<file path="config.mk">
export PLATFORM = ihp-sg13g2
export DESIGN_NAME = id_ex_stage_flat
export DESIGN_NICKNAME = d
export VERILOG_FILES = /design/src/rtl/id_ex_stage_pkg.sv /design/src/rtl/id_ex_stage_if.sv /design/src/rtl/id_ex_stage_hazard_detect.sv /design/src/rtl/id_ex_stage.sv /design/src/flat_wrapper.sv
export SDC_FILE = /design/constraint.sdc
export NUM_CORES = 1
export LEC_CHECK = 0
export ABC_AREA = 1
export BUFFER_PORTS_ARGS = -buffer_cell sg13g2_buf_2
export CAP_MARGIN = 20
export CORE_MARGIN = 22
export CORE_UTILIZATION = 49
export CTS_CLUSTER_SIZE = 4
export DETAILED_ROUTE_END_ITERATION = 7
export GPL_TIMING_DRIVEN = 0
export PLACE_DENSITY = 0.87
export SETUP_SLACK_MARGIN = 0.5
export SLEW_MARGIN = 20
export SYNTH_ARGS = -nofsm -noshare
export SYNTH_HDL_FRONTEND = slang
export SYNTH_SLANG_ARGS = --single-unit
export TNS_END_PERCENT = 1
</file>
<file path="constraint.sdc">
create_clock -name clk -period 4.1 [get_ports clk]
set_clock_uncertainty 0.1 [all_clocks]
set_input_delay 0.615 -clock clk [delete_from_list [all_inputs] [get_ports clk]]
set_output_delay 0.615 -clock clk [all_outputs]
set_load 0.03 [all_outputs]
</file>
<file path="src/rtl/id_ex_stage_pkg.sv">
// Shared pipeline package: datapath widths, control-bundle layout and the
// ID/EX register update selector.
package id_ex_stage_pkg;

  localparam int CTRL_W = 10;
  localparam int REG_W  = 5;
  localparam int DATA_W = 32;

  // Bit positions inside the control bundle
  localparam int CTRL_REG_WRITE  = 9;
  localparam int CTRL_MEM_READ   = 8;
  localparam int CTRL_MEM_WRITE  = 7;
  localparam int CTRL_MEM_TO_REG = 6;
  localparam int CTRL_ALU_SRC    = 5;
  localparam int CTRL_REG_DST    = 4;
  localparam int CTRL_ALU_OP_LSB = 0;
  localparam int ALU_OP_W        = 4;

  typedef struct packed {
    logic                reg_write;
    logic                mem_read;
    logic                mem_write;
    logic                mem_to_reg;
    logic                alu_src;
    logic                reg_dst;
    logic [ALU_OP_W-1:0] alu_op;
  } ctrl_t;

  typedef enum logic [1:0] {
    UPD_LOAD,
    UPD_BUBBLE,
    UPD_HOLD,
    UPD_FLUSH
  } upd_t;

  // Flush beats Hold beats Stall; otherwise the stage loads.
  function automatic upd_t select_update(input logic flush, input logic hold,
                                         input logic stall);
    if (flush)      return UPD_FLUSH;
    else if (hold)  return UPD_HOLD;
    else if (stall) return UPD_BUBBLE;
    else            return UPD_LOAD;
  endfunction

endpackage

</file>
<file path="src/rtl/id_ex_stage_if.sv">
// ID/EX boundary bundle: decode-side inputs, squash/freeze controls,
// load-use stall request and registered EX-stage state.
interface id_ex_stage_if;
  import id_ex_stage_pkg::*;

  logic              ID_valid;
  logic [REG_W-1:0]  ID_rs;
  logic [REG_W-1:0]  ID_rt;
  logic [REG_W-1:0]  ID_rd;
  logic [DATA_W-1:0] ID_rdata1;
  logic [DATA_W-1:0] ID_rdata2;
  logic [DATA_W-1:0] ID_imm;
  ctrl_t             ID_ctrl;
  logic              Flush;
  logic              Hold;
  logic              Stall;
  logic              EX_valid;
  logic [REG_W-1:0]  EX_rs;
  logic [REG_W-1:0]  EX_rt;
  logic [REG_W-1:0]  EX_rd;
  logic [DATA_W-1:0] EX_rdata1;
  logic [DATA_W-1:0] EX_rdata2;
  logic [DATA_W-1:0] EX_imm;
  ctrl_t             EX_ctrl;

  modport master (
    output ID_valid, ID_rs, ID_rt, ID_rd, ID_rdata1, ID_rdata2, ID_imm, ID_ctrl,
    output Flush, Hold,
    input  Stall,
    input  EX_valid, EX_rs, EX_rt, EX_rd, EX_rdata1, EX_rdata2, EX_imm, EX_ctrl
  );

  modport slave (
    input  ID_valid, ID_rs, ID_rt, ID_rd, ID_rdata1, ID_rdata2, ID_imm, ID_ctrl,
    input  Flush, Hold,
    output Stall,
    output EX_valid, EX_rs, EX_rt, EX_rd, EX_rdata1, EX_rdata2, EX_imm, EX_ctrl
  );
endinterface

</file>
<file path="src/rtl/id_ex_stage_hazard_detect.sv">
// Combinational load-use detector: a valid load in EX whose destination
// feeds the instruction in ID requests a one-cycle stall.
module hazard_detect
  import id_ex_stage_pkg::*;
(
  input  logic             ex_valid,
  input  logic             ex_mem_read,
  input  logic [REG_W-1:0] ex_rt,
  input  logic             id_valid,
  input  logic [REG_W-1:0] id_rs,
  input  logic [REG_W-1:0] id_rt,
  input  logic             flush,
  input  logic             hold,
  output logic             stall
);

  logic load_use;

  // $0 is hard-wired zero, so a load targeting it never creates a dependency.
  assign load_use = ex_valid && ex_mem_read && id_valid && (ex_rt != '0) &&
                    ((ex_rt == id_rs) || (ex_rt == id_rt));

  assign stall = load_use && !flush && !hold;

endmodule

</file>
<file path="src/rtl/id_ex_stage.sv">
// ID/EX pipeline register with load-use bubble insertion.
// Optional HAZ_PERF_CNT_EN adds a saturating bubble counter (BubbleCnt).
module id_ex_stage
  import id_ex_stage_pkg::*;
(
  input  logic               clk,
  input  logic               rst,
  id_ex_stage_if.slave       bus
`ifdef HAZ_PERF_CNT_EN
  ,
  output logic [DATA_W-1:0]  BubbleCnt
`endif
);

  logic stall;
  upd_t upd;

  hazard_detect u_hazard_detect (
    .ex_valid    (bus.EX_valid),
    .ex_mem_read (bus.EX_ctrl.mem_read),
    .ex_rt       (bus.EX_rt),
    .id_valid    (bus.ID_valid),
    .id_rs       (bus.ID_rs),
    .id_rt       (bus.ID_rt),
    .flush       (bus.Flush),
    .hold        (bus.Hold),
    .stall       (stall)
  );

  assign bus.Stall = stall;
  assign upd       = select_update(bus.Flush, bus.Hold, stall);

  // NOTE: state registers use non-blocking assignments so every flop samples
  // pre-edge values; the stall path reads EX_* in the same cycle.
  always_ff @(posedge clk or posedge rst) begin
    if (rst) begin
      bus.EX_valid  <= 1'b0;
      bus.EX_rs     <= '0;
      bus.EX_rt     <= '0;
      bus.EX_rd     <= '0;
      bus.EX_rdata1 <= '0;
      bus.EX_rdata2 <= '0;
      bus.EX_imm    <= '0;
      bus.EX_ctrl   <= '0;
    end else begin
      case (upd)
        // Squash and bubble both leave a side-effect-free slot; data fields hold.
        UPD_FLUSH, UPD_BUBBLE: begin
          bus.EX_valid <= 1'b0;
          bus.EX_ctrl  <= '0;
        end
        UPD_LOAD: begin
          bus.EX_valid  <= bus.ID_valid;
          bus.EX_rs     <= bus.ID_rs;
          bus.EX_rt     <= bus.ID_rt;
          bus.EX_rd     <= bus.ID_rd;
          bus.EX_rdata1 <= bus.ID_rdata1;
          bus.EX_rdata2 <= bus.ID_rdata2;
          bus.EX_imm    <= bus.ID_imm;
          bus.EX_ctrl   <= bus.ID_valid ? bus.ID_ctrl : '0;
        end
        default: ;
      endcase
    end
  end

`ifdef HAZ_PERF_CNT_EN
  logic [DATA_W-1:0] bubble_cnt;

  always_ff @(posedge clk or posedge rst) begin
    if (rst)
      bubble_cnt <= '0;
    else if (upd == UPD_BUBBLE && bubble_cnt != '1)
      bubble_cnt <= bubble_cnt + 1'b1;
  end

  assign BubbleCnt = bubble_cnt;
`endif

endmodule

</file>
<file path="src/flat_wrapper.sv">
// flat-port wrapper written by rule: the top's interface ports become plain ports
module id_ex_stage_flat import id_ex_stage_pkg::*;
  (clk, rst, bus_ID_valid, bus_ID_rs, bus_ID_rt, bus_ID_rd, bus_ID_rdata1, bus_ID_rdata2, bus_ID_imm, bus_ID_ctrl, bus_Flush, bus_Hold, bus_Stall, bus_EX_valid, bus_EX_rs, bus_EX_rt, bus_EX_rd, bus_EX_rdata1, bus_EX_rdata2, bus_EX_imm, bus_EX_ctrl);
  id_ex_stage_if bus_i ();
  input  logic clk;
  input  logic rst;
  input wire logic [$bits(bus_i.ID_valid)-1:0] bus_ID_valid;
  input wire logic [$bits(bus_i.ID_rs)-1:0] bus_ID_rs;
  input wire logic [$bits(bus_i.ID_rt)-1:0] bus_ID_rt;
  input wire logic [$bits(bus_i.ID_rd)-1:0] bus_ID_rd;
  input wire logic [$bits(bus_i.ID_rdata1)-1:0] bus_ID_rdata1;
  input wire logic [$bits(bus_i.ID_rdata2)-1:0] bus_ID_rdata2;
  input wire logic [$bits(bus_i.ID_imm)-1:0] bus_ID_imm;
  input wire logic [$bits(bus_i.ID_ctrl)-1:0] bus_ID_ctrl;
  input wire logic [$bits(bus_i.Flush)-1:0] bus_Flush;
  input wire logic [$bits(bus_i.Hold)-1:0] bus_Hold;
  output wire logic [$bits(bus_i.Stall)-1:0] bus_Stall;
  output wire logic [$bits(bus_i.EX_valid)-1:0] bus_EX_valid;
  output wire logic [$bits(bus_i.EX_rs)-1:0] bus_EX_rs;
  output wire logic [$bits(bus_i.EX_rt)-1:0] bus_EX_rt;
  output wire logic [$bits(bus_i.EX_rd)-1:0] bus_EX_rd;
  output wire logic [$bits(bus_i.EX_rdata1)-1:0] bus_EX_rdata1;
  output wire logic [$bits(bus_i.EX_rdata2)-1:0] bus_EX_rdata2;
  output wire logic [$bits(bus_i.EX_imm)-1:0] bus_EX_imm;
  output wire logic [$bits(bus_i.EX_ctrl)-1:0] bus_EX_ctrl;
  assign bus_i.ID_valid = bus_ID_valid;
  assign bus_i.ID_rs = bus_ID_rs;
  assign bus_i.ID_rt = bus_ID_rt;
  assign bus_i.ID_rd = bus_ID_rd;
  assign bus_i.ID_rdata1 = bus_ID_rdata1;
  assign bus_i.ID_rdata2 = bus_ID_rdata2;
  assign bus_i.ID_imm = bus_ID_imm;
  assign bus_i.ID_ctrl = bus_ID_ctrl;
  assign bus_i.Flush = bus_Flush;
  assign bus_i.Hold = bus_Hold;
  assign bus_Stall = bus_i.Stall;
  assign bus_EX_valid = bus_i.EX_valid;
  assign bus_EX_rs = bus_i.EX_rs;
  assign bus_EX_rt = bus_i.EX_rt;
  assign bus_EX_rd = bus_i.EX_rd;
  assign bus_EX_rdata1 = bus_i.EX_rdata1;
  assign bus_EX_rdata2 = bus_i.EX_rdata2;
  assign bus_EX_imm = bus_i.EX_imm;
  assign bus_EX_ctrl = bus_i.EX_ctrl;
  id_ex_stage u_core (.clk(clk), .rst(rst), .bus(bus_i));
endmodule
</file>
==> metrics.cfg, run 1 <==
[yosys]
synth_top_area_frac = 0.6266
synth_fp_nets = 673
ys_ff_latch = 122
yosysSeqAreaShare = 0.6266
netlist_top_cells_area = dfrbpq_1 63%, o21ai_1 11%, nand2_1 11%
post-synth-top-count-cell = nand2_1
syn_inst = 547
ys_warn_count = 1
synth-main-ff-cell = dfrbpq_1
ys_types = 17
netlist_area_mm2 = 0.009538
avgSynthCellArea_um2 = 17.44
synth_common_cells = 139 x nand2_1, 122 x dfrbpq_1, 113 x inv_1, 112 x o21ai_1, 19 x buf_8
synth_top_area_cell = dfrbpq_1

[hold_path]
hp-class = register to register

[setup_path]
cp_data_arrival_time_ps = 1560
crit_slowest_cell = buf_1
path_cells = buf_2 > xnor2_1 > nand2_1 > nor2_1 > nand2_1 > nand2_1 > nand2_2 > buf_1 > buf_1 > nor2b_1 > buf_2
slowest_delay_ps = 160
path_max_fanout = 8
r2r_cells = 14
crit_type = input pin to output pin
critPathLaunch = bus_ID_rs[0]
r2r-end = u_core.bus.EX_imm[10]$_DFFE_PP0P_
endpoint_kind = output pin
cp.required_ps = 3380
startpoint_type = input pin
crit_path_end = bus_Stall
crit_top_cell = nand2_1
r2r_start = u_core.bus.EX_rt[4]$_DFFE_PP0P_
r2r_slack_ps = 2070

[routing]
routed_wl_mm = 25.43
dr.pass1.iters = 4
wire_per_inst_um = 28.25
drc_errors = 0
final_antenna_net_count = 0
initialDrtViolationCount = 248
via_count = 4683
viasPerCell = 5.203

[pwr]
power_mw = 3.898
p_sw_mw = 0.7975
vdd_drop_max_mv = 5.693
internal-power_mw = 3.100
p_clk_frac = 0.416
pwr-share-seq = 0.467
pwr_density_cell_mw_per_mm2 = 284.8
leakage_nw = 459.7
sw_frac_of_total = 0.2046
combPwrFrac = 0.117

[clocking]
cts_root_buf = buf_8
cts-htree-levels = 5
cts_sinks = 122
cts_resized = 0
cts_tree = done
cts_made_buffers = 49
clkTransAtPathRegs_ps = 20
clock_latency_ps = 360
cts_buffer_depth = 3
cts_setup_buffers = 0
hold_buffers = 0

[placed_design]
dp_hpwl_mm = 20.10
port_buffers = 248
gp_congestion = 0.6093
pre_cts_slack_ps = 1654

[sta]
finalCriticalPeriod_ps = 2278
fmax_mhz = 439.0
drv_fanout = 1
min_period_over_period = 0.5556
setup_viol = 0
timing.final.hold_violations = 0
worst_slack_ps = 1822
maxSlewViolCount = 0
tightest_slew_ps = 444.8
rsz0062_at_grt = false
tns_ps = 0
slew_headroom = 0.8226

[job]
maxCapViolCount = 0

[floorplan]
taps = 0
die_width_um = 183.5
rows = 36
core_region_area_mm2 = 0.01894
io_pins = 249
die-area_mm2 = 0.03368
dieHeight_um = 183.5
start_util = 0.5035

[global_route]
grt_use_total = 0.1003
antenna_found_initial = 0
overflow = 0
grt_pass1_wl_mm = 37.09
grt_pass1_vias = 4801
grt_max_degree = 17

[final_layout]
syn2layout_area_growth_pct = 43.50
nNetsFinal = 1022
drive_above_1_share = 0.3589
antenna_cells = 0

[outcome]
status = complete, but fails checks
violations = max-fanout violations

worst min path at each step:
stage	slack (ps)	depth (start not counted)	startpoint	end
2_1_floorplan	180	2	u_core.bus.EX_ctrl[8]$_DFFE_PP0P_	u_core.bus.EX_ctrl[8]$_DFFE_PP0P_
3_3_place_gp	180	2	u_core.bus.EX_imm[25]$_DFFE_PP0P_	u_core.bus.EX_imm[25]$_DFFE_PP0P_
3_5_place_dp	180	2	u_core.bus.EX_rdata1[23]$_DFFE_PP0P_	u_core.bus.EX_rdata1[23]$_DFFE_PP0P_
4_1_cts	190	2	u_core.bus.EX_rdata1[23]$_DFFE_PP0P_	u_core.bus.EX_rdata1[23]$_DFFE_PP0P_
5_1_grt	190	2	u_core.bus.EX_rdata1[25]$_DFFE_PP0P_	u_core.bus.EX_rdata1[25]$_DFFE_PP0P_
6_report	180	2	u_core.bus.EX_rdata2[9]$_DFFE_PP0P_	u_core.bus.EX_rdata2[9]$_DFFE_PP0P_
sequential cells by signal (all words and copies together), names as in the netlist:
register / flops
u_core.bus.EX_rt: 5
u_core.bus.EX_rdata1: 32
u_core.bus.EX_valid: 1
u_core.bus.EX_rs: 5
u_core.bus.EX_ctrl: 10
u_core.bus.EX_rdata2: 32
u_core.bus.EX_rd: 5
u_core.bus.EX_imm: 32
power by group through the flow:
stage                     Combinational, mW  Clock [mW]  Sequential, mW
after floorplan                       0.126           0            1.96
after global placement                0.438           0            1.84
after detailed placement              0.461           0            1.83
after CTS                             0.463        1.63            1.82
after global routing                  0.493        1.69            1.83
final                                 0.458        1.62            1.82
placed cells by master (no fill, tap or decap):
| cell type | instances |
|---|---|
| buf_2 | 253 |
| nand2_1 | 139 |
| dfrbpq_1 | 122 |
| inv_1 | 119 |
| o21ai_1 | 112 |
| buf_1 | 55 |
| buf_8 | 52 |
| buf_16 | 17 |
| nand4_1 | 10 |
| xnor2_1 | 7 |
| nor2_1 | 5 |
| xor2_1 | 3 |
| nor2b_1 | 2 |
| nor3_1 | 1 |
| nand3_1 | 1 |
| a21oi_1 | 1 |
| nand2_2 | 1 |
logic make-up after synthesis:
logic type | count (synthesis) | share of synthesized area
DFF | 122 | 0.6266
AOI/OAI and AO/OA | 113 | 0.1075
and+or+nand+nor | 159 | 0.1259
buffers and inverters | 143 | 0.1248
xor gates and xnor gates | 10 | 0.01522
per-layer routing:
metal   track usage  vias to the layer above  routed length (um)
Metal5            0                        -                   0
Metal2       0.2557                     2114               13380
Metal3       0.1566                       87               11320
Metal1            -                     2482                   -
Metal4    0.0004016                        0                 728
critical path: cells and delay by family:
family / cells / cell delay (ps)
AND/OR/NAND/NOR: 6 / 400
XOR/XNOR: 1 / 80
buffers and inverters: 4 / 450
stage by stage:
step | cells | util | hold WS, ps | instance area (um2)
floorplan | 547 | - | 179.7 | 9538
global placement | 795 | 0.6223 | 175.9 | 11790
detailed placement | 845 | 0.6415 | 179.3 | 12150
CTS | 900 | 0.7226 | 186.6 | 13690
global route | 900 | 0.7226 | 193.5 | 13690
finish | 900 | 0.7226 | 183.8 | 13690
area by class of cell:
cell class                 instances  area, um2
buffer                            30      575.2
clock buffer                      49       1504
clock inverter                     6      32.66
fill                             808       5255
inverter                         113      615.1
multi-input combinational        282       2371
sequential                       122       5977
timing repair buffer             298       2613
Power figures use the tool's default switching activity.
==> inputs of run 2 (changes only) <==
==> constraint.sdc (replaced) <==
create_clock -name clk -period 2.1 [get_ports clk]
set_clock_uncertainty 0.1 [all_clocks]
set_input_delay 0.315 -clock clk [delete_from_list [all_inputs] [get_ports clk]]
set_output_delay 0.315 -clock clk [all_outputs]
set_load 0.03 [all_outputs]
==> run 2 against run 1 <==
Net effect:
- the flow still finishes with violations (max-fanout violations)
- die area unchanged
- cell area grew 2.3%
- first-iteration DRC count rose by 44%
- critical endpoint is now u_core.bus.EX_imm[26]$_DFFE_PP0P_
- worst setup slack lost 1500 ps
- clock power increased by 97%
- critical path depth grew 3
- sequential power is 96% higher
- via count up 4.1%
- combinational power is 100% higher
==> metrics.cfg, run 2 (synthesis gave the netlist of run 1 again) <==
[global_route]
antenna_found_initial = 0  ; unchanged
grt_pass1_vias = 4897  ; +2.0%
metal2_usage = 0.2576  ; +0.001874
overflow = 0  ; unchanged
grt_use_total = 0.1012  ; +0.0008766
grt_util_metal4 = 0.003213  ; +0.002811
grt_pass1_wl_mm = 37.30  ; +0.54%
grt_max_degree = 17  ; unchanged
use_metal3 = 0.1561  ; -0.0005151
busiest_layer = Metal2

[final_layout]
mostFrequentLayoutCell = buf_2
nNetsFinal = 1044  ; +2.2%
multi_input_area_mm2 = 0.002379  ; +0.31%
top_regs = u_core.bus.EX_imm (32), u_core.bus.EX_rdata1 (32), u_core.bus.EX_rdata2 (32)
drive_above_1_share = 0.3644  ; +0.005536
final_area_mm2 = 0.01401  ; +2.3%
final_cell_mix = 256 x buf_2, 138 x nand2_1, 118 x inv_1
final_core_utilization = 0.7395  ; +0.01686
antenna_cells = 0  ; unchanged
syn2layout_area_growth_pct = 46.85
register_area_mm2 = 0.005986  ; +0.15%
nFillCells = 803  ; -0.62%

[routing]
wire_per_inst_um = 28.93  ; +2.4%
drc_errors = 0  ; unchanged
final_antenna_net_count = 0  ; unchanged
routed_wl_mm = 26.67  ; +4.9%
viasPerCell = 5.285  ; +1.6%
via_count = 4873  ; +4.1%
wl_metal4_mm = 1.001  ; +38%
wl_metal2_mm = 14.29  ; +6.8%
dr.pass1.iters = 5  ; +1
dr_wl_metal3_mm = 11.37  ; +0.49%
initialDrtViolationCount = 357  ; +44%

[setup_path]
cp_data_arrival_time_ps = 1850  ; +290 ps
critPathLaunch = u_core.bus.EX_rt[4]$_DFFE_PP0P_
r2r-end = u_core.bus.EX_imm[26]$_DFFE_PP0P_
r2r_start = u_core.bus.EX_rt[4]$_DFFE_PP0P_
path_max_fanout = 8  ; unchanged
cp.required_ps = 2210  ; -1170 ps
endpoint_kind = register
r2r_slack_ps = 360  ; -1710 ps
r2r_cells = 14  ; unchanged
startpoint_type = register
crit_type = register to register

[floorplan]
start_util = 0.5035  ; unchanged
io_pins = 249  ; unchanged
rows = 36  ; unchanged
taps = 0  ; unchanged
die_width_um = 183.5  ; unchanged
dieHeight_um = 183.5  ; unchanged
die-area_mm2 = 0.03368  ; unchanged
core_region_area_mm2 = 0.01894  ; unchanged

[pwr]
pwr_density_cell_mw_per_mm2 = 547.9  ; +92%
power_mw = 7.675  ; +97%
vdd_drop_max_mv = 8.731  ; +53%
leakage_nw = 443.1  ; -3.6%

[placed_design]
dp_hpwl_mm = 20.25  ; +0.75%
port_buffers = 248  ; unchanged
gp_congestion = 0.6022  ; -1.2%
place_area_mm2 = 0.01216  ; about the same

[clocking]
cts_made_buffers = 49  ; unchanged
cts_tree = done
cts_sinks = 122  ; unchanged
cts_buffer_depth = 3  ; unchanged
cts-htree-levels = 5  ; unchanged
cts_root_buf = buf_8
clock_latency_ps = 370  ; about the same
clkTransAtPathRegs_ps = 30  ; about the same

[sta]
timing.final.hold_violations = 0  ; unchanged
finalCriticalPeriod_ps = 1738
min_period_over_period = 0.8275
worst_hold_slack_ps = 23.19  ; -160.6 ps
setup_viol = 0  ; unchanged
tightest_slew_ps = 257.5  ; -187.3 ps
fmax_mhz = 575.5
rsz0062_at_grt = true
slew_headroom = 0.8973  ; +0.07470
maxSlewViolCount = 0  ; unchanged
tns_ps = 0  ; unchanged
drv_fanout = 1  ; unchanged

[outcome]
status = complete, but fails checks
violations = max-fanout violations

[hold_path]
hold_end = u_core.bus.EX_rdata2[5]$_DFFE_PP0P_
hold_path_depth = 3  ; +1
min-delay-start = bus_ID_rdata2[5]
hp-class = input pin to register

[job]
maxCapViolCount = 0  ; unchanged

run 2: cell count changes in the layout (fill, tap and decap cells not counted), sizes merged:
cell         delta
dlygate4sd3    +12
buf            +10
run 2: layer usage:
metal   part of all wire  vias up
Metal4             0.038        0
Metal5                 0        -
Metal1                 -     2519
Metal2              0.54     2204
Metal3              0.43      150
run 2: repair_timing:
item,CTS,global route
hold buffers,0,12
cloned,0,0
setup buffers,10,0
hold endpoints to repair,0,12
pin swaps,3,0
gates resized for setup,13,2
setup endpoints to repair,101,87
run 2: worst max path at each step:
| stage | to | cells past startpoint | slack [ps] |
|---|---|---|---|
| floorplan | bus_Stall | 8 | 640 |
| global placement | bus_Stall | 10 | 550 |
| detailed placement | u_core.bus.EX_imm[19]$_DFFE_PP0P_ | 15 | -40 |
| CTS | bus_Stall | 10 | 380 |
| global route | bus_Stall | 10 | 260 |
| finish | u_core.bus.EX_imm[26]$_DFFE_PP0P_ | 14 | 360 |
run 2: critical path, cell delays in order, from the launching register on:
cell	delay [ps]
dfrbpq_2	200
xnor2_1	90
nand2_1	80
nor2_1	60
nand2_1	70
nand2_2	40
nand2_2	60
nand2_1	80
buf_8	110
buf_16	80
buf_4	160
buf_8	110
buf_1	160
nand2_1	90
o21ai_1	90
run 2: final cells by class:
cell class | count | share of cell area
Timing Repair Buffer | 320 | 0.2076
Clock inverter | 6 | 0.002332
Inverter | 113 | 0.04430
Clock buffer | 49 | 0.1074
Multi-Input combinational cell | 282 | 0.1698
Sequential cell | 122 | 0.4273
Buffer | 30 | 0.04119
run 2: power by group:
part / internal [mW] / switching [mW]
registers: 3.46 / 0.0981
clock network: 2.26 / 0.931
logic: 0.354 / 0.571
run 2: stage by stage:
| stage | worst slack [ps] | std cells |
|---|---|---|
| finish | 362.3 | 922 |
| global route | 265.0 | 922 |
| CTS | 375.4 | 910 |
| detailed placement | -38.59 | 845 |
| global placement | 551.7 | 795 |
| floorplan | 640.7 | 547 |
